Note: the PDK is modified. The flow below ran on ASAP7 with modified .lib files, in which the cells' delays, pin capacitances and power were randomly rescaled. The results are therefore not those of the original ASAP7. The other PDK files (.lef, .gds, wire RC) are unchanged.

**src/rtl/mem_port_arbiter.sv**
```systemverilog
// N-channel arbiter sharing one single-port synchronous RAM between pipeline requesters.
// Lock-aware fixed/round-robin grant, RAM mux, and a latency-matched read-response pipe.
module mem_port_arbiter #(
    parameter int unsigned WORD_WIDTH  = 16,
    parameter int unsigned ADDR_WIDTH  = 16,
    parameter int unsigned NUM_CH      = 2,
    parameter int unsigned RAM_LATENCY = 1,
    parameter int unsigned RR_MODE     = 1,
    parameter int unsigned MAX_LOCK    = 4
) (
    input  logic                         gclk,
    input  logic                         PowerOn,
    input  logic [NUM_CH-1:0]            ReqValid,
    input  logic [NUM_CH-1:0]            ReqWrite,
    input  logic [NUM_CH-1:0]            ReqLock,
    input  logic [NUM_CH*ADDR_WIDTH-1:0] ReqAddr,
    input  logic [NUM_CH*WORD_WIDTH-1:0] ReqWData,
    output logic [NUM_CH-1:0]            ReqGrant,
    output logic [NUM_CH-1:0]            Stall,
    output logic [NUM_CH-1:0]            RespValid,
    output logic [WORD_WIDTH-1:0]        RespData,
    output logic                         RamEn,
    output logic                         RamWrite,
    output logic [ADDR_WIDTH-1:0]        RamAddr,
    output logic [WORD_WIDTH-1:0]        RamWData,
    input  logic [WORD_WIDTH-1:0]        RamRData
);

    localparam int unsigned ID_W  = (NUM_CH > 1) ? $clog2(NUM_CH) : 1;
    localparam int unsigned CNT_W = 4;

    logic [ID_W-1:0]                  r_ptr;
    logic                             r_lock_vld;
    logic [ID_W-1:0]                  r_lock_own;
    logic [CNT_W-1:0]                 r_lock_cnt;
    logic [RAM_LATENCY-1:0]           r_pipe_vld;
    logic [RAM_LATENCY-1:0][ID_W-1:0] r_pipe_id;

    logic [NUM_CH-1:0]     w_above;
    logic [NUM_CH-1:0]     w_pick;
    logic [NUM_CH-1:0]     w_grant;
    logic                  w_lock_hit;
    logic                  w_ext;
    logic [ID_W-1:0]       w_gnt_id;
    logic [ADDR_WIDTH-1:0] w_addr;
    logic [WORD_WIDTH-1:0] w_wdata;
    logic                  w_write;

    // Lock owner first; otherwise lowest requester at/above the pointer, falling back to lowest overall.
    always_comb begin
        w_grant    = '0;
        w_ext      = 1'b0;
        w_lock_hit = r_lock_vld && ReqValid[r_lock_own] && (r_lock_cnt < CNT_W'(MAX_LOCK));
        w_above    = ~((NUM_CH'(1) << r_ptr) - NUM_CH'(1));
        w_pick     = ReqValid;
        if ((RR_MODE != 0) && ((ReqValid & w_above) != '0)) begin
            w_pick = ReqValid & w_above;
        end
        if (PowerOn) begin
            if (w_lock_hit) begin
                w_grant = NUM_CH'(1) << r_lock_own;
                w_ext   = 1'b1;
            end else begin
                w_grant = w_pick & (~w_pick + NUM_CH'(1));
            end
        end
    end

    // Route the granted channel onto the RAM port; all zeros when idle.
    always_comb begin
        w_gnt_id = '0;
        w_addr   = '0;
        w_wdata  = '0;
        w_write  = 1'b0;
        for (int unsigned i = 0; i < NUM_CH; i++) begin
            if (w_grant[i]) begin
                w_gnt_id = ID_W'(i);
                w_addr   = ReqAddr[i*ADDR_WIDTH +: ADDR_WIDTH];
                w_wdata  = ReqWData[i*WORD_WIDTH +: WORD_WIDTH];
                w_write  = ReqWrite[i];
            end
        end
    end

    assign ReqGrant = w_grant;
    assign Stall    = ReqValid & ~w_grant;
    assign RamEn    = |w_grant;
    assign RamWrite = w_write;
    assign RamAddr  = w_addr;
    assign RamWData = w_wdata;

    // Counter counts lock-extended grants; the pointer only moves on priority-decided grants.
    always_ff @(posedge gclk or negedge PowerOn) begin
        if (!PowerOn) begin
            r_ptr      <= '0;
            r_lock_vld <= 1'b0;
            r_lock_own <= '0;
            r_lock_cnt <= '0;
        end else if (RamEn) begin
            if (!w_ext) begin
                r_ptr <= (w_gnt_id == ID_W'(NUM_CH - 1)) ? '0 : w_gnt_id + ID_W'(1);
            end
            r_lock_vld <= ReqLock[w_gnt_id];
            r_lock_own <= w_gnt_id;
            if (!ReqLock[w_gnt_id] || !w_ext) begin
                r_lock_cnt <= '0;
            end else if (r_lock_cnt != CNT_W'(MAX_LOCK)) begin
                r_lock_cnt <= r_lock_cnt + CNT_W'(1);
            end
        end else begin
            r_lock_vld <= 1'b0;
            r_lock_cnt <= '0;
        end
    end

    // Read tags ride alongside the RAM latency and retire as a one-cycle response.
    always_ff @(posedge gclk or negedge PowerOn) begin
        if (!PowerOn) begin
            r_pipe_vld <= '0;
            r_pipe_id  <= '0;
            RespValid  <= '0;
            RespData   <= '0;
        end else begin
            r_pipe_vld[0] <= RamEn & ~RamWrite;
            r_pipe_id[0]  <= w_gnt_id;
            for (int unsigned i = 1; i < RAM_LATENCY; i++) begin
                r_pipe_vld[i] <= r_pipe_vld[i-1];
                r_pipe_id[i]  <= r_pipe_id[i-1];
            end
            RespValid <= r_pipe_vld[RAM_LATENCY-1] ? (NUM_CH'(1) << r_pipe_id[RAM_LATENCY-1]) : '0;
            if (r_pipe_vld[RAM_LATENCY-1]) begin
                RespData <= RamRData;
            end
        end
    end

endmodule

```
**config.mk**
```make
export PLATFORM = asap7
export DESIGN_NAME = mem_port_arbiter
export DESIGN_NICKNAME = d
export VERILOG_FILES = /design/src/rtl/mem_port_arbiter.sv
export SDC_FILE = /design/constraint.sdc
export NUM_CORES = 1
export LEC_CHECK = 0
export ABC_AREA = 1
export BC_NLDM_LIB_FILES = /design/modified/asap7sc7p5t_AO_RVT_FF_nldm_211120.lib /design/modified/asap7sc7p5t_INVBUF_RVT_FF_nldm_220122.lib /design/modified/asap7sc7p5t_OA_RVT_FF_nldm_211120.lib /design/modified/asap7sc7p5t_SIMPLE_RVT_FF_nldm_211120.lib /design/modified/asap7sc7p5t_SEQ_RVT_FF_nldm_220123.lib
export BUFFER_PORTS_ARGS = -buffer_cell BUFx2_ASAP7_75t_R
export CORE_UTILIZATION = 48
export CORNER = BC
export DETAILED_ROUTE_END_ITERATION = 10
export PLACE_DENSITY_LB_ADDON = 0.05
export SLEW_MARGIN = 20
export SYNTH_ARGS = -nofsm -noshare
export SYNTH_HDL_FRONTEND = slang
export SYNTH_SLANG_ARGS = --single-unit
```
**constraint.sdc**
```tcl
# times in ps, capacitances in fF
create_clock -name gclk -period 250 [get_ports gclk]
set_input_delay 0 -clock gclk [delete_from_list [all_inputs] [get_ports gclk]]
set_output_delay 0 -clock gclk [all_outputs]
set_load 1 [all_outputs]
```
**asap7_excerpts/config.mk**
```make
# From asap7/config.mk (excerpt)
# The design's config.mk overrides what is set with ?=.
export DONT_USE_CELLS          = *x1p*_ASAP7* *xp*_ASAP7*
export DONT_USE_CELLS          += SDF* ICG*
export IO_PLACER_H             ?= M4
export IO_PLACER_V             ?= M5
export MIN_ROUTING_LAYER       ?= M2
export MIN_CLK_ROUTING_LAYER   ?= M4
export MAX_ROUTING_LAYER       ?= M7
```
**asap7_excerpts/tech.lef**
```lef
# From asap7/lef/asap7_tech_1x_201209.lef (excerpt)
LAYER M1
  TYPE ROUTING ;
  DIRECTION VERTICAL ;
  PITCH 0.036 ;
  WIDTH 0.018 ;
END M1
LAYER M2
  TYPE ROUTING ;
  DIRECTION HORIZONTAL ;
  WIDTH 0.018 ;
  PITCH 0.045 0.036 ;
END M2
LAYER M3
  TYPE ROUTING ;
  DIRECTION VERTICAL ;
  PITCH 0.036 ;
  WIDTH 0.018 ;
END M3
LAYER M4
  TYPE ROUTING ;
  DIRECTION HORIZONTAL ;
  PITCH 0.048 ;
  WIDTH 0.024 ;
END M4
LAYER M5
  TYPE ROUTING ;
  DIRECTION VERTICAL ;
  PITCH 0.048 ;
  WIDTH 0.024 ;
END M5
LAYER M6
  TYPE ROUTING ;
  DIRECTION HORIZONTAL ;
  PITCH 0.064 ;
  WIDTH 0.032 ;
END M6
LAYER M7
  TYPE ROUTING ;
  DIRECTION VERTICAL ;
  PITCH 0.064 ;
  WIDTH 0.032 ;
  TYPE ROUTING ;
  DIRECTION VERTICAL ;
END M7
# From asap7/lef/asap7sc7p5t_28_R_1x_220121a.lef (excerpt)
SITE asap7sc7p5t
  CLASS CORE ;
  SIZE 0.054 BY 0.270 ;
END asap7sc7p5t
```
**asap7_excerpts/setRC.tcl**
```tcl
# From asap7/setRC.tcl (excerpt)
# kohm/um and fF/um, for estimates until the routed wires are extracted.
set_layer_rc -layer M2 -resistance 4.62311E-02 -capacitance 1.84542E-01
set_layer_rc -layer M3 -resistance 3.63251E-02 -capacitance 1.53955E-01
set_layer_rc -layer M4 -resistance 2.03083E-02 -capacitance 1.89434E-01
set_layer_rc -layer M5 -resistance 1.93005E-02 -capacitance 1.71593E-01
set_layer_rc -layer M6 -resistance 1.18619E-02 -capacitance 1.76146E-01
set_layer_rc -layer M7 -resistance 1.25311E-02 -capacitance 1.47030E-01
set_wire_rc -signal -resistance 3.23151E-02 -capacitance 1.73323E-01
set_wire_rc -clock -resistance 5.13971E-02 -capacitance 1.44549E-01
```
**asap7_excerpts/modified/cells.lib**
```liberty
/* modified .lib: these are not the original PDK's values */
/* Excerpt of the modified library that the flow read. Cells: for some kinds of gate, the type with
   the most total area after synthesis. Some cells of the worst setup path after synthesis are
   included. Some of that path's arcs have their delay table, with only the index points near the
   path's slews and loads. Further tables are examples, with their first few index points only. All
   files have the units and conditions of the first. Everything else is left out. */
/* /design/modified/asap7sc7p5t_AO_RVT_FF_nldm_211120.lib (modified) */
library (asap7sc7p5t_AO_RVT_FF_nldm_211120) {
  delay_model : table_lookup;
  capacitive_load_unit (1,ff);
  leakage_power_unit : "1pW";
  time_unit : "1ps";
  voltage_unit : "1V";
  nom_voltage : 0.77;
  lu_table_template (delay_template_7x7_x1) {
    variable_1 : input_net_transition;
    variable_2 : total_output_net_capacitance;
  }
  cell (AO21x2_ASAP7_75t_R) {
    area : 0.10206;
    leakage_power () {
      value : 74.2921;
    }
    pin (Y) {
      direction : output;
      function : "(A1 * A2) + (B)";
      timing () {
        related_pin : "A1";
        timing_sense : positive_unate;
        timing_type : combinational;
        cell_rise (delay_template_7x7_x1) {
          index_1 ("5, 10, 20");
          index_2 ("1.44, 2.88, 5.76");
          values ( \
            "19.7747, 23.1157, 28.872", \
            "20.9976, 24.338, 30.0868", \
            "23.3, 26.6339, 32.3846" \
          );
        }
      }
    }
    pin (A1) {
      direction : input;
      capacitance : 0.59485;
      rise_capacitance : 0.59485;
      fall_capacitance : 0.588391;
    }
    pin (A2) {
      direction : input;
      capacitance : 0.610136;
      rise_capacitance : 0.610063;
      fall_capacitance : 0.610136;
    }
    pin (B) {
      direction : input;
      capacitance : 0.610379;
      rise_capacitance : 0.603471;
      fall_capacitance : 0.610379;
    }
  }
}
/* /design/modified/asap7sc7p5t_INVBUF_RVT_FF_nldm_220122.lib (modified) */
library (asap7sc7p5t_INVBUF_RVT_FF_nldm_211120) {
  lu_table_template (delay_template_7x7_x1) {
    variable_1 : input_net_transition;
    variable_2 : total_output_net_capacitance;
  }
  power_lut_template (power_template_7x7_x1) {
    variable_1 : input_transition_time;
    variable_2 : total_output_net_capacitance;
  }
  cell (BUFx2_ASAP7_75t_R) {
    area : 0.0729;
    leakage_power () {
      value : 63.4944;
    }
    pin (Y) {
      direction : output;
      function : "A";
      timing () {
        related_pin : "A";
        timing_sense : positive_unate;
        timing_type : combinational;
        cell_rise (delay_template_7x7_x1) {
          index_1 ("5, 10, 20");
          index_2 ("1.44, 2.88, 5.76");
          values ( \
            "11.1647, 13.1768, 16.7448", \
            "12.5062, 14.5133, 18.0834", \
            "14.8837, 16.8782, 20.4393" \
          );
        }
      }
    }
    pin (A) {
      direction : input;
      capacitance : 0.55396;
      rise_capacitance : 0.55396;
      fall_capacitance : 0.553638;
    }
  }
  cell (INVx1_ASAP7_75t_R) {
    area : 0.04374;
    leakage_power () {
      value : 19.8959;
    }
    pin (Y) {
      direction : output;
      function : "!A";
      internal_power () {
        related_pin : "A";
        rise_power (power_template_7x7_x1) {
          index_1 ("5, 10, 20");
          index_2 ("0.72, 1.44");
          values ( \
            "0.207632, 0.213841", \
            "0.199914, 0.203651", \
            "0.20261, 0.20407" \
          );
        }
      }
    }
    pin (A) {
      direction : input;
      capacitance : 0.560647;
      rise_capacitance : 0.560616;
      fall_capacitance : 0.560647;
    }
  }
  cell (INVx2_ASAP7_75t_R) {
    area : 0.05832;
    pin (Y) {
      direction : output;
      function : "!A";
      timing () {
        related_pin : "A";
        timing_sense : negative_unate;
        timing_type : combinational;
        cell_rise (delay_template_7x7_x1) {
          index_1 ("10, 20");
          index_2 ("1.44, 2.88");
          values ( \
            "7.84681, 10.6616", \
            "10.3237, 14.0786" \
          );
        }
      }
    }
    pin (A) {
      direction : input;
      capacitance : 1.08277;
      rise_capacitance : 1.08198;
      fall_capacitance : 1.08277;
    }
  }
  cell (INVx3_ASAP7_75t_R) {
    area : 0.0729;
    pin (Y) {
      direction : output;
      function : "!A";
      timing () {
        related_pin : "A";
        timing_sense : negative_unate;
        timing_type : combinational;
        cell_rise (delay_template_7x7_x1) {
          index_1 ("20, 40, 80");
          index_2 ("2.88, 5.76");
          values ( \
            "11.8384, 16.2811", \
            "15.8262, 21.8046", \
            "21.2506, 29.3301" \
          );
        }
      }
    }
    pin (A) {
      direction : input;
      capacitance : 1.60675;
      rise_capacitance : 1.60611;
      fall_capacitance : 1.60675;
    }
  }
  cell (INVx5_ASAP7_75t_R) {
    area : 0.10206;
    pin (Y) {
      direction : output;
      function : "!A";
      timing () {
        related_pin : "A";
        timing_sense : negative_unate;
        timing_type : combinational;
        cell_fall (delay_template_7x7_x1) {
          index_1 ("20, 40");
          index_2 ("2.88, 5.76, 11.52");
          values ( \
            "8.24657, 11.2746, 15.9301", \
            "10.2508, 14.3079, 20.5199" \
          );
        }
      }
    }
    pin (A) {
      direction : input;
      capacitance : 2.6473;
      rise_capacitance : 2.6473;
      fall_capacitance : 2.64215;
    }
  }
}
/* /design/modified/asap7sc7p5t_OA_RVT_FF_nldm_211120.lib (modified) */
library (asap7sc7p5t_OA_RVT_FF_nldm_211120) {
  lu_table_template (delay_template_7x7_x1) {
    variable_1 : input_net_transition;
    variable_2 : total_output_net_capacitance;
  }
  power_lut_template (power_template_7x7_x1) {
    variable_1 : input_transition_time;
    variable_2 : total_output_net_capacitance;
  }
  cell (OAI22x1_ASAP7_75t_R) {
    area : 0.1458;
    leakage_power () {
      value : 68.4445;
    }
    pin (Y) {
      direction : output;
      function : "(!A1 * !A2) + (!B1 * !B2)";
      timing () {
        related_pin : "A1";
        timing_sense : negative_unate;
        timing_type : combinational;
        cell_rise (delay_template_7x7_x1) {
          index_1 ("5, 10, 20");
          index_2 ("0.72, 1.44, 2.88");
          values ( \
            "8.67519, 10.9932, 15.4632", \
            "9.95631, 12.2676, 16.7923", \
            "11.8315, 14.5636, 19.4505" \
          );
        }
      }
      internal_power () {
        related_pin : "B2";
        when : "(!A1 * A2 * !B1)";
        rise_power (power_template_7x7_x1) {
          index_1 ("5, 10, 20");
          index_2 ("0.72, 1.44, 2.88");
          values ( \
            "0.519215, 0.520593, 0.523901", \
            "0.510318, 0.510743, 0.516554", \
            "0.508712, 0.509744, 0.507434" \
          );
        }
      }
    }
    pin (A1) {
      direction : input;
      capacitance : 1.2695;
      rise_capacitance : 1.25217;
      fall_capacitance : 1.2695;
    }
    pin (A2) {
      direction : input;
      capacitance : 1.4153;
      rise_capacitance : 1.4153;
      fall_capacitance : 1.41428;
    }
    pin (B1) {
      direction : input;
      capacitance : 1.17065;
      rise_capacitance : 1.16919;
      fall_capacitance : 1.17065;
    }
    pin (B2) {
      direction : input;
      capacitance : 1.32422;
      rise_capacitance : 1.32422;
      fall_capacitance : 1.30678;
    }
  }
}
/* /design/modified/asap7sc7p5t_SIMPLE_RVT_FF_nldm_211120.lib (modified) */
library (asap7sc7p5t_SIMPLE_RVT_FF_nldm_250407) {
  lu_table_template (delay_template_7x7) {
    variable_1 : input_net_transition;
    variable_2 : total_output_net_capacitance;
  }
  cell (AND2x2_ASAP7_75t_R) {
    area : 0.08748;
    cell_leakage_power : 59.4032;
    leakage_power () {
      value : 59.4032;
    }
    pin (Y) {
      direction : output;
      function : "(A * B)";
      timing () {
        related_pin : "A";
        timing_sense : positive_unate;
        timing_type : combinational;
        cell_rise (delay_template_7x7) {
          index_1 ("5, 10");
          index_2 ("1.44, 2.88");
          values ( \
            "17.5918, 20.604", \
            "18.766, 21.7753" \
          );
        }
      }
    }
    pin (A) {
      direction : input;
      capacitance : 0.469387;
      rise_capacitance : 0.469387;
      fall_capacitance : 0.460016;
    }
    pin (B) {
      direction : input;
      capacitance : 0.478919;
      rise_capacitance : 0.478195;
      fall_capacitance : 0.478919;
    }
  }
  cell (NAND2x1_ASAP7_75t_R) {
    area : 0.08748;
    cell_leakage_power : 61.3392;
    leakage_power () {
      value : 61.3392;
    }
    pin (Y) {
      direction : output;
      function : "(!A) + (!B)";
      timing () {
        related_pin : "B";
        timing_sense : negative_unate;
        timing_type : combinational;
        cell_fall (delay_template_7x7) {
          index_1 ("5, 10, 20");
          index_2 ("1.44, 2.88, 5.76");
          values ( \
            "5.5521, 8.0361, 12.9368", \
            "6.75935, 9.29578, 14.2085", \
            "8.36528, 11.612, 16.7793" \
          );
        }
      }
    }
    pin (A) {
      direction : input;
      capacitance : 1.03582;
      rise_capacitance : 1.03582;
      fall_capacitance : 1.0035;
    }
    pin (B) {
      direction : input;
      capacitance : 1.03733;
      rise_capacitance : 1.03578;
      fall_capacitance : 1.03733;
    }
  }
  cell (NAND2x2_ASAP7_75t_R) {
    area : 0.1458;
    pin (Y) {
      direction : output;
      function : "(!A) + (!B)";
      timing () {
        related_pin : "B";
        timing_sense : negative_unate;
        timing_type : combinational;
        cell_rise (delay_template_7x7) {
          index_1 ("5, 10, 20");
          index_2 ("1.44, 2.88, 5.76, 11.52, 23.04");
          values ( \
            "5.32774, 7.09169, 10.4438, 16.941, 29.7846", \
            "6.65529, 8.4352, 11.8033, 18.3438, 31.2329", \
            "8.54305, 10.8904, 14.6311, 21.1932, 34.1163" \
          );
        }
      }
    }
    pin (A) {
      direction : input;
      capacitance : 2.01513;
      rise_capacitance : 2.01513;
      fall_capacitance : 1.95474;
    }
    pin (B) {
      direction : input;
      capacitance : 2.13289;
      rise_capacitance : 2.12923;
      fall_capacitance : 2.13289;
    }
  }
  cell (NAND3x1_ASAP7_75t_R) {
    area : 0.16038;
    pin (Y) {
      direction : output;
      function : "(!A) + (!B) + (!C)";
      timing () {
        related_pin : "A";
        timing_sense : negative_unate;
        timing_type : combinational;
        cell_fall (delay_template_7x7) {
          index_1 ("10, 20");
          index_2 ("0.72, 1.44");
          values ( \
            "5.46076, 6.93944", \
            "6.54613, 8.46737" \
          );
        }
      }
    }
    pin (A) {
      direction : input;
      capacitance : 1.36385;
      rise_capacitance : 1.35962;
      fall_capacitance : 1.36385;
    }
    pin (B) {
      direction : input;
      capacitance : 1.32668;
      rise_capacitance : 1.32668;
      fall_capacitance : 1.2836;
    }
    pin (C) {
      direction : input;
      capacitance : 1.28007;
      rise_capacitance : 1.28007;
      fall_capacitance : 1.23236;
    }
  }
  cell (NOR2x1_ASAP7_75t_R) {
    area : 0.08748;
    cell_leakage_power : 18.8079;
    leakage_power () {
      value : 18.8079;
    }
    pin (Y) {
      direction : output;
      function : "(!A * !B)";
      timing () {
        related_pin : "A";
        timing_sense : negative_unate;
        timing_type : combinational;
        cell_rise (delay_template_7x7) {
          index_1 ("5, 10, 20");
          index_2 ("0.72, 1.44");
          values ( \
            "8.51189, 10.8817", \
            "10.0408, 12.4863", \
            "12.0106, 14.9263" \
          );
        }
      }
    }
    pin (A) {
      direction : input;
      capacitance : 1.19838;
      rise_capacitance : 1.15803;
      fall_capacitance : 1.19838;
    }
    pin (B) {
      direction : input;
      capacitance : 1.21461;
      rise_capacitance : 1.21461;
      fall_capacitance : 1.21245;
    }
  }
  cell (TIEHIx1_ASAP7_75t_R) {
    area : 0.04374;
    cell_leakage_power : 0.67458;
    leakage_power () {
      value : 0.67458;
    }
    pin (H) {
      direction : output;
      function : "1";
    }
  }
  cell (XNOR2x2_ASAP7_75t_R) {
    area : 0.16038;
    cell_leakage_power : 89.5317;
    leakage_power () {
      value : 89.5317;
    }
    pin (Y) {
      direction : output;
      function : "(A * B) + (!A * !B)";
      timing () {
        related_pin : "A";
        timing_sense : non_unate;
        timing_type : combinational;
        cell_rise (delay_template_7x7) {
          index_1 ("5, 10, 20");
          index_2 ("1.44, 2.88");
          values ( \
            "16.5882, 18.4022", \
            "17.5126, 19.3308", \
            "19.1303, 20.9462" \
          );
        }
      }
    }
    pin (A) {
      direction : input;
      capacitance : 1.08224;
      rise_capacitance : 1.07583;
      fall_capacitance : 1.08224;
    }
    pin (B) {
      direction : input;
      capacitance : 1.01434;
      rise_capacitance : 1.01434;
      fall_capacitance : 0.918217;
    }
  }
}
/* /design/modified/asap7sc7p5t_SEQ_RVT_FF_nldm_220123.lib (modified) */
library (asap7sc7p5t_SEQ_RVT_FF_nldm_220123) {
  lu_table_template (delay_template_7x7) {
    variable_1 : input_net_transition;
    variable_2 : total_output_net_capacitance;
  }
  power_lut_template (passive_power_template_7x1) {
    variable_1 : input_transition_time;
  }
  cell (DFFASRHQNx1_ASAP7_75t_R) {
    area : 0.37908;
    leakage_power () {
      value : 83.8952;
    }
    pin (QN) {
      direction : output;
      function : "IQN";
      timing () {
        related_pin : "CLK";
        timing_sense : non_unate;
        timing_type : rising_edge;
        cell_fall (delay_template_7x7) {
          index_1 ("5, 10");
          index_2 ("0.72, 1.44, 2.88");
          values ( \
            "34.3311, 38.0143, 43.9512", \
            "35.7713, 39.4592, 45.3968" \
          );
        }
      }
    }
    pin (CLK) {
      direction : input;
      capacitance : 0.548436;
      rise_capacitance : 0.548436;
      fall_capacitance : 0.548224;
      internal_power () {
        when : "(!D * !RESETN * !SETN * !QN)";
        rise_power (passive_power_template_7x1) {
          index_1 ("5, 10");
          values ( \
            "0.377985, 0.372516" \
          );
        }
      }
    }
    pin (D) {
      direction : input;
      capacitance : 0.679538;
      rise_capacitance : 0.679538;
      fall_capacitance : 0.676357;
    }
    pin (RESETN) {
      direction : input;
      capacitance : 0.875171;
      rise_capacitance : 0.875171;
      fall_capacitance : 0.87233;
    }
    pin (SETN) {
      direction : input;
      capacitance : 1.26926;
      rise_capacitance : 1.2667;
      fall_capacitance : 1.26926;
    }
    ff (IQN,IQNN) {
      clear : "!SETN";
      clocked_on : "CLK";
      next_state : "!D";
      preset : "!RESETN";
    }
  }
}
```
Results with the modified .lib:
* Yosys cells after proc, flatten, opt, wreduce, memory -nomap -nowiden *
Index checks and enable logic that the tools add are counted.

storage, ports and cells
  output and inout port bits = 56
  register bits = 27
  bits in latches = 0
  input port bits = 88
  memories = 0
  word-level logic and storage cells = 59
  ROM bits = 0
  RAM bits = 0

operators by class
  multiply operators = 0
  reductions and logical operators = 8
  add/sub/neg operators = 4
  shift-type cells = 3
  divide/modulo/power cells = 0
  magnitude comparators = 3
  bitwise gates (word level) = 9
  mux-type cells = 22
  equal/unequal tests = 2

operator list
  kind                                                                     count
  16-bit 2-to-1 mux                                                        4
  4-bit 2-to-1 mux                                                         3
  1-bit 2-to-1 mux                                                         11
  2-bit 2-to-1 mux                                                         4
  2-bit AND                                                                3
  2-bit NOT                                                                3
  1-bit by 1-bit left shift with 2-bit output, first input constant        3
  4-bit by 1-bit adder with 4-bit output, second input constant            1
  1-bit by 2-bit < comparator with 1-bit output, second input constant     2
  4-bit by 3-bit < comparator with 1-bit output, second input constant     1
  4-bit by 3-bit inequality test with 1-bit output, second input constant  1
  3-bit by 1-bit inequality test with 1-bit output, second input constant  1
  2-bit by 1-bit adder with 2-bit output, second input constant            1
  1-bit logical AND                                                        2
  1-bit logical NOT                                                        2
  1-bit NOT                                                                2
  2-bit AND reduction                                                      1
  2-bit nonzero test                                                       1
  2-bit OR reduction                                                       1
  2-bit subtractor, second input constant                                  1
  1-bit adder, second input constant                                       1
  1-bit AND                                                                1
  1-bit logical OR                                                         1

* Logic depth before layout (Yosys ltp) *
  depth in word-level cells = 18
  gate-level depth with buffers = 11
  gate-level depth less buffers = 11

* Worst setup path after synthesis *
Ideal clock, no wire load.

  kind = register to register
  start = register r_lock_own
  end = register r_pipe_vld
  setup time = 13.8 ps
  cell stages (with the launch flop) = 12
  buffers on the path = 0
  period minus slack after synthesis = 169.4 ps
  data arrival time = 155.6 ps
  path slack = 80.6 ps
  path through = DFFASRHQNx1 -> INVx3 -> NAND2x2 -> NAND2x2 -> NAND2x2 -> NAND2x1 -> NAND2x1 -> NAND2x2 -> INVx5 -> NAND2x1 -> NAND3x1 -> INVx2

between the ends
  word-level cells in the longest chain between the ends = 10
  elaborated cells on any way between the ends = 12
  those cells by class = 1 x shift; 6 x mux; 2 x bitwise; 3 x reduce/logical

RTL lines
  item                                                  RTL line  RTL
  from (decl)                                           34        logic [ID_W-1:0] r_lock_own;
  from (signal assigned)                                104       r_lock_own <= w_gnt_id;
  1-bit 2-to-1 mux (not written as such) (2 in series)  53        w_lock_hit = r_lock_vld && ReqValid[r_lock_own] && (r_lock_cnt < CNT_W'(MAX_LOCK));
  1-bit logical AND (2 in series)                       53
  2-bit 2-to-1 mux (*)                                  60        if (w_lock_hit) begin
  2-bit 2-to-1 mux (*)                                  59        if (PowerOn) begin
  1-bit 2-to-1 mux (2 in series)                        76        if (w_grant[i]) begin
  1-bit NOT                                             124       r_pipe_vld[0] <= RamEn & ~RamWrite;
  1-bit AND (*)                                         124
  to (signal, indexed assignment)                       127       r_pipe_vld[i] <= r_pipe_vld[i-1];
  to (decl)                                             36        logic [RAM_LATENCY-1:0] r_pipe_vld;

Mark *: on every way between the ends. The rest lies on a longest branch, timed or not. The select of a mux whose other input is x is not followed.
A chain may end at the register's enable or synchronous reset.

* Final worst setup path *
  start = register r_lock_own
  end = output port RamAddr[10]

between the ends
  word-level cells in the longest chain between the ends = 8
  elaborated cells on any way between the ends = 9
  those cells by class = 1 x shift; 6 x mux; 2 x reduce/logical

RTL lines
  item                                                  RTL line  RTL
  1-bit 2-to-1 mux (not written as such) (2 in series)  53
  1-bit logical AND (2 in series)                       53
  2-bit 2-to-1 mux (*)                                  60
  2-bit 2-to-1 mux (*)                                  59
  16-bit 2-to-1 mux                                     76
  16-bit 2-to-1 mux (*)                                 76
  to (decl)                                             24        output logic [ADDR_WIDTH-1:0] RamAddr,

Marked as above.

* Cells and area after synthesis, for the excerpt's cell types *
instances and area
  library cell     count  total area (µm²)
  DFFASRHQNx1      26     9.856
  OAI22x1          32     4.666
  INVx1            88     3.849
  NAND2x1          32     2.799
  NAND2x2          8      1.166
  NAND3x1          7      1.123
  BUFx2            9      0.656
  INVx2            10     0.583
  NOR2x1           2      0.175
  XNOR2x2          1      0.160
  AO21x2           1      0.102
  INVx5            1      0.102
  AND2x2           1      0.087
  INVx3            1      0.073
  TIEHIx1          1      0.044
  other types (4)  22     2.362
  total            242    27.804

* Cell delays on the worst setup path before layout *
Ideal clock, no wire load.

start of the path
  kind = register to register
  launch clock arrival = 0.0 ps

arc by arc
  library cell  arc        edges         slew at the input (ps)  fanout  load capacitance (fF)  arc delay (ps)
  DFFASRHQNx1   CLK -> QN  rise -> fall  0.0                     2       2.64                   41.5
  INVx3         A -> Y     fall -> rise  24.0                    3       4.00                   14.5
  NAND2x2       B -> Y     rise -> fall  17.6                    1       2.13                   7.1
  NAND2x2       B -> Y     fall -> rise  9.0                     2       3.49                   8.9
  NAND2x2       B -> Y     rise -> fall  14.0                    3       3.04                   7.7
  NAND2x1       B -> Y     fall -> rise  9.9                     1       1.04                   7.3
  NAND2x1       B -> Y     rise -> fall  9.9                     2       3.50                   10.3
  NAND2x2       B -> Y     fall -> rise  16.4                    9       13.02                  21.8
  INVx5         A -> Y     rise -> fall  37.5                    5       3.92                   11.4
  NAND2x1       B -> Y     fall -> rise  14.4                    2       2.40                   11.7
  NAND3x1       A -> Y     rise -> fall  15.8                    1       1.08                   7.0
  INVx2         A -> Y     fall -> rise  10.0                    1       0.68                   6.4

at the end point
  data arrival time = 155.6 ps
  required time = 236.2 ps
  path slack = 80.6 ps

Results with the modified .lib:
==> impl_metrics.csv <==
group,metric,value,unit
synthesis,ys.flop_type,"DFFASRHQNx1",
synthesis,syn_inst,242,
detailed_routing,antenna_left,0,
worst_setup_path,critPathMaxStageDelay,49,ps
synthesis,syn_area,27.8,µm²
detailed_routing,drtIter0Drc,61,
synthesis,ys_top_cells_by_area,"DFFASRHQNx1 (35%), OAI22x1 (17%), INVx1 (14%), NAND2x1 (10%), OA21x2 (6.2%)",
clock_network,cts_sinks,26,
floorplanning,core_area,55.1,µm²
timing,rsz0062_at_grt,"no",
detailed_routing,wl_per_cell,1.31,µm
placed_design,gp_congestion,0.541,
placed_design,place.detailed.hpwl,537,µm
synthesis,synth_seq_cells,26,
synthesis,ys_seq_area_frac,0.354,
timing,setup_viol,0,
timing,fin_skew,2.97,ps
placed_design,dp_cells,457,
timing,finalSetupTns,0,ps
layout,antennaDiodeCount,0,
timing,min_period,218,ps
clock_network,cts_tree,"done",
worst_setup_path,start_kind,"register",
layout,final_cells,507,
clock_network,clk_latency,32,ps
layout,layout-drive-gt1-share,0.528,
detailed_routing,avgViaCountPerCell,5.20,
worst_setup_path,worst-setup-path-type,"reg -> out",
synthesis,avgSynthCellArea,0.115,µm²
layout,final_area,44.1,µm²
run_status,status,"finished, final reports clean",
floorplanning,die_w,9.61,µm
clock_network,post_cts_resized,0,
detailed_routing,first_pass_iters,2,
floorplanning,die_area,92.4,µm²
run,cap_violations,0,
pwr,p_leak,0.0148,µW
timing,finalCritPeriodShare,0.873,
detailed_routing,routed_wl,665,µm
worst_setup_path,crit_top_cell,"NAND2x2",
worst_setup_path,end_kind,"primary output",
grt,grt_max_degree,35,
layout,final_util,0.801,
synthesis,ys_warn_count,1,
pwr,power.total,855,µW
worst_setup_path,path_max_fanout,21,
timing,relSlewSlack,0.783,
floorplanning,fp.dieH,9.61,µm
floorplanning,start_util,0.504,
timing,hold_viol_final,0,
worst_setup_path,arrival,218,ps
placed_design,placed_cell_area,40.4,µm²
grt,grt_overflow_total,0,
worst_setup_path,cp_cell_sequence,"INVx3 -> NAND2x2 -> NAND2x2 -> NAND2x2 -> NAND2x1 -> NAND2x1 -> NAND2x2 -> BUFx6f -> OAI22x1 -> BUFx2",
synthesis,synth_top_cell_area_share,0.354,
grt,grt_pass1_wl,1090,µm
detailed_routing,drc,0,
floorplanning,io_pins,144,
pwr,ir_drop,5.42,mV
floorplanning,rows,27,
worst_setup_path,critPathRequiredTime,250,ps
layout,nNetsFinal,543,
timing,report.final.slew_viol_count,0,
grt,grt_pass1_vias,2711,
layout,seq_area,9.86,µm²
layout,multi_input_area,12.3,µm²
timing,tightest_slew,69.4,ps
clock_network,cts_root_buf,"BUFx2",
pwr,power_density,19400,nW/µm²
layout,fillCellCount,307,
clock_network,cts_buffer_depth,2,
clock_network,numCtsBuffers,3,
timing,timing.fmax,4.58,GHz
layout,layout_commonest_cell,"BUFx2",
synthesis,async_flop_share,1.00,
synthesis,synth.distinct_cells,19,
placed_design,portBuffers,143,
layout,final_cell_mix,"BUFx2 (187), INVx1 (88), NAND2x1 (32), OAI22x1 (32)",
detailed_routing,vias,2634,
synthesis,yosysTopAreaCell,"DFFASRHQNx1",
worst_setup_path,critPathSlowestCell,"DFFASRHQNx1",
clock_network,clkTransAtPathRegs,27,ps
clock_network,htree_levels,1,
layout,synthToLayoutAreaGrowth,58.7,%
grt,grt_use_total,0.0916,
min_path,min_path_type,"in -> async",
[sequential cells by signal, summed over array words and instances (netlist names)]
name / cells
r_lock_cnt: 3
RespData: 16
RespValid: 2
r_ptr: 1
r_pipe_id: 1
r_lock_own: 1
r_lock_vld: 1
r_pipe_vld: 1
[stage by stage]
| stage | hold slack [ps] | worst slack (ps) |
|---|---|---|
| 2_1_floorplan | -15.9 | 80.6 |
| 3_3_place_gp | 6.47 | 54.2 |
| 3_5_place_dp | 6.65 | 51.0 |
| 4_1_cts | 1.03 | 13.1 |
| 5_1_grt | 0.302 | 18.0 |
| 6_report | 1.29 | 31.8 |
[per-layer routing]
layer | routed length (µm) | GRT usage
M7 | 0 | 0
M6 | 0 | 0
M5 | 86 | 0.0696
M4 | 104 | 0.0648
M3 | 278 | 0.163
M2 | 196 | 0.162
[power by group]
part / leakage, µW / total, µW / switching (µW) / internal [µW]
clock network: 0.0000952 / 63.8 / 46.0 / 17.8
registers: 0.00134 / 304 / 41.1 / 263
logic: 0.0134 / 488 / 224 / 264
total: 0.0148 / 855 / 311 / 544
[synth_stat cells (2+ instances only)]
master / instances
NAND3x1: 7
BUFx4f: 3
NAND2x1: 32
OAI22x1: 32
OA21x2: 17
NOR2x1: 2
DFFASRHQNx1: 26
INVx1: 88
INVx2: 10
NAND2x2: 8
BUFx2: 9
[cell families (layout without fill, tap and decap cells)]
kind of cell / Yosys count / in the layout / share of synthesized area
and+or+nand+nor: 50 / 50 / 0.192
DFF: 26 / 26 / 0.354
AOI/OAI and AO/OA: 51 / 51 / 0.238
other: 1 / 26 / 0.00157
buffers and inverters: 112 / 298 / 0.202
xor gates and xnor gates: 2 / 2 / 0.0115
[final cells by class]
| class | instances | area share |
|---|---|---|
| Tie cell | 26 | 0.0258 |
| Clock buffer | 3 | 0.00496 |
| Sequential cell | 26 | 0.223 |
| Inverter | 100 | 0.104 |
| Timing Repair Buffer | 195 | 0.327 |
| Multi-Input combinational cell | 103 | 0.279 |
| Tap cell | 54 | 0.0357 |
[critical path, delay by kind of cell (launching register included)]
| kind | cells | cell delay (ps) |
|---|---|---|
| DFF | 1 | 49 |
| buffers and inverters | 3 | 53 |
| and+or+nand+nor | 6 | 60 |
| AOI/OAI and AO/OA | 1 | 16 |
[path summary, 6_finish.rpt]
| kind | startpoint | to | slack [ps] | cells after the start |
|---|---|---|---|---|
| max in group asynchronous | PowerOn | RespData[15] | 229 | 4 |
| max reg2reg | r_lock_own | r_pipe_vld | 43 | 14 |
| max | r_lock_own | RamAddr[10] | 32 | 10 |
| min in group gclk | RamRData[3] | RespData[3] | 2 | 4 |
| min | PowerOn | RespData[14] | 1 | 4 |
| min reg2reg | r_pipe_id | RespValid[1] | 39 | 1 |
[repair_timing]
action / CTS / global route
hold endpoints to repair: 47 / 0
endpoints found under the setup margin: 0 / 13
setup buffers: 0 / 6
hold buffers: 41 / 0
(Power assumes the default switching activity.)
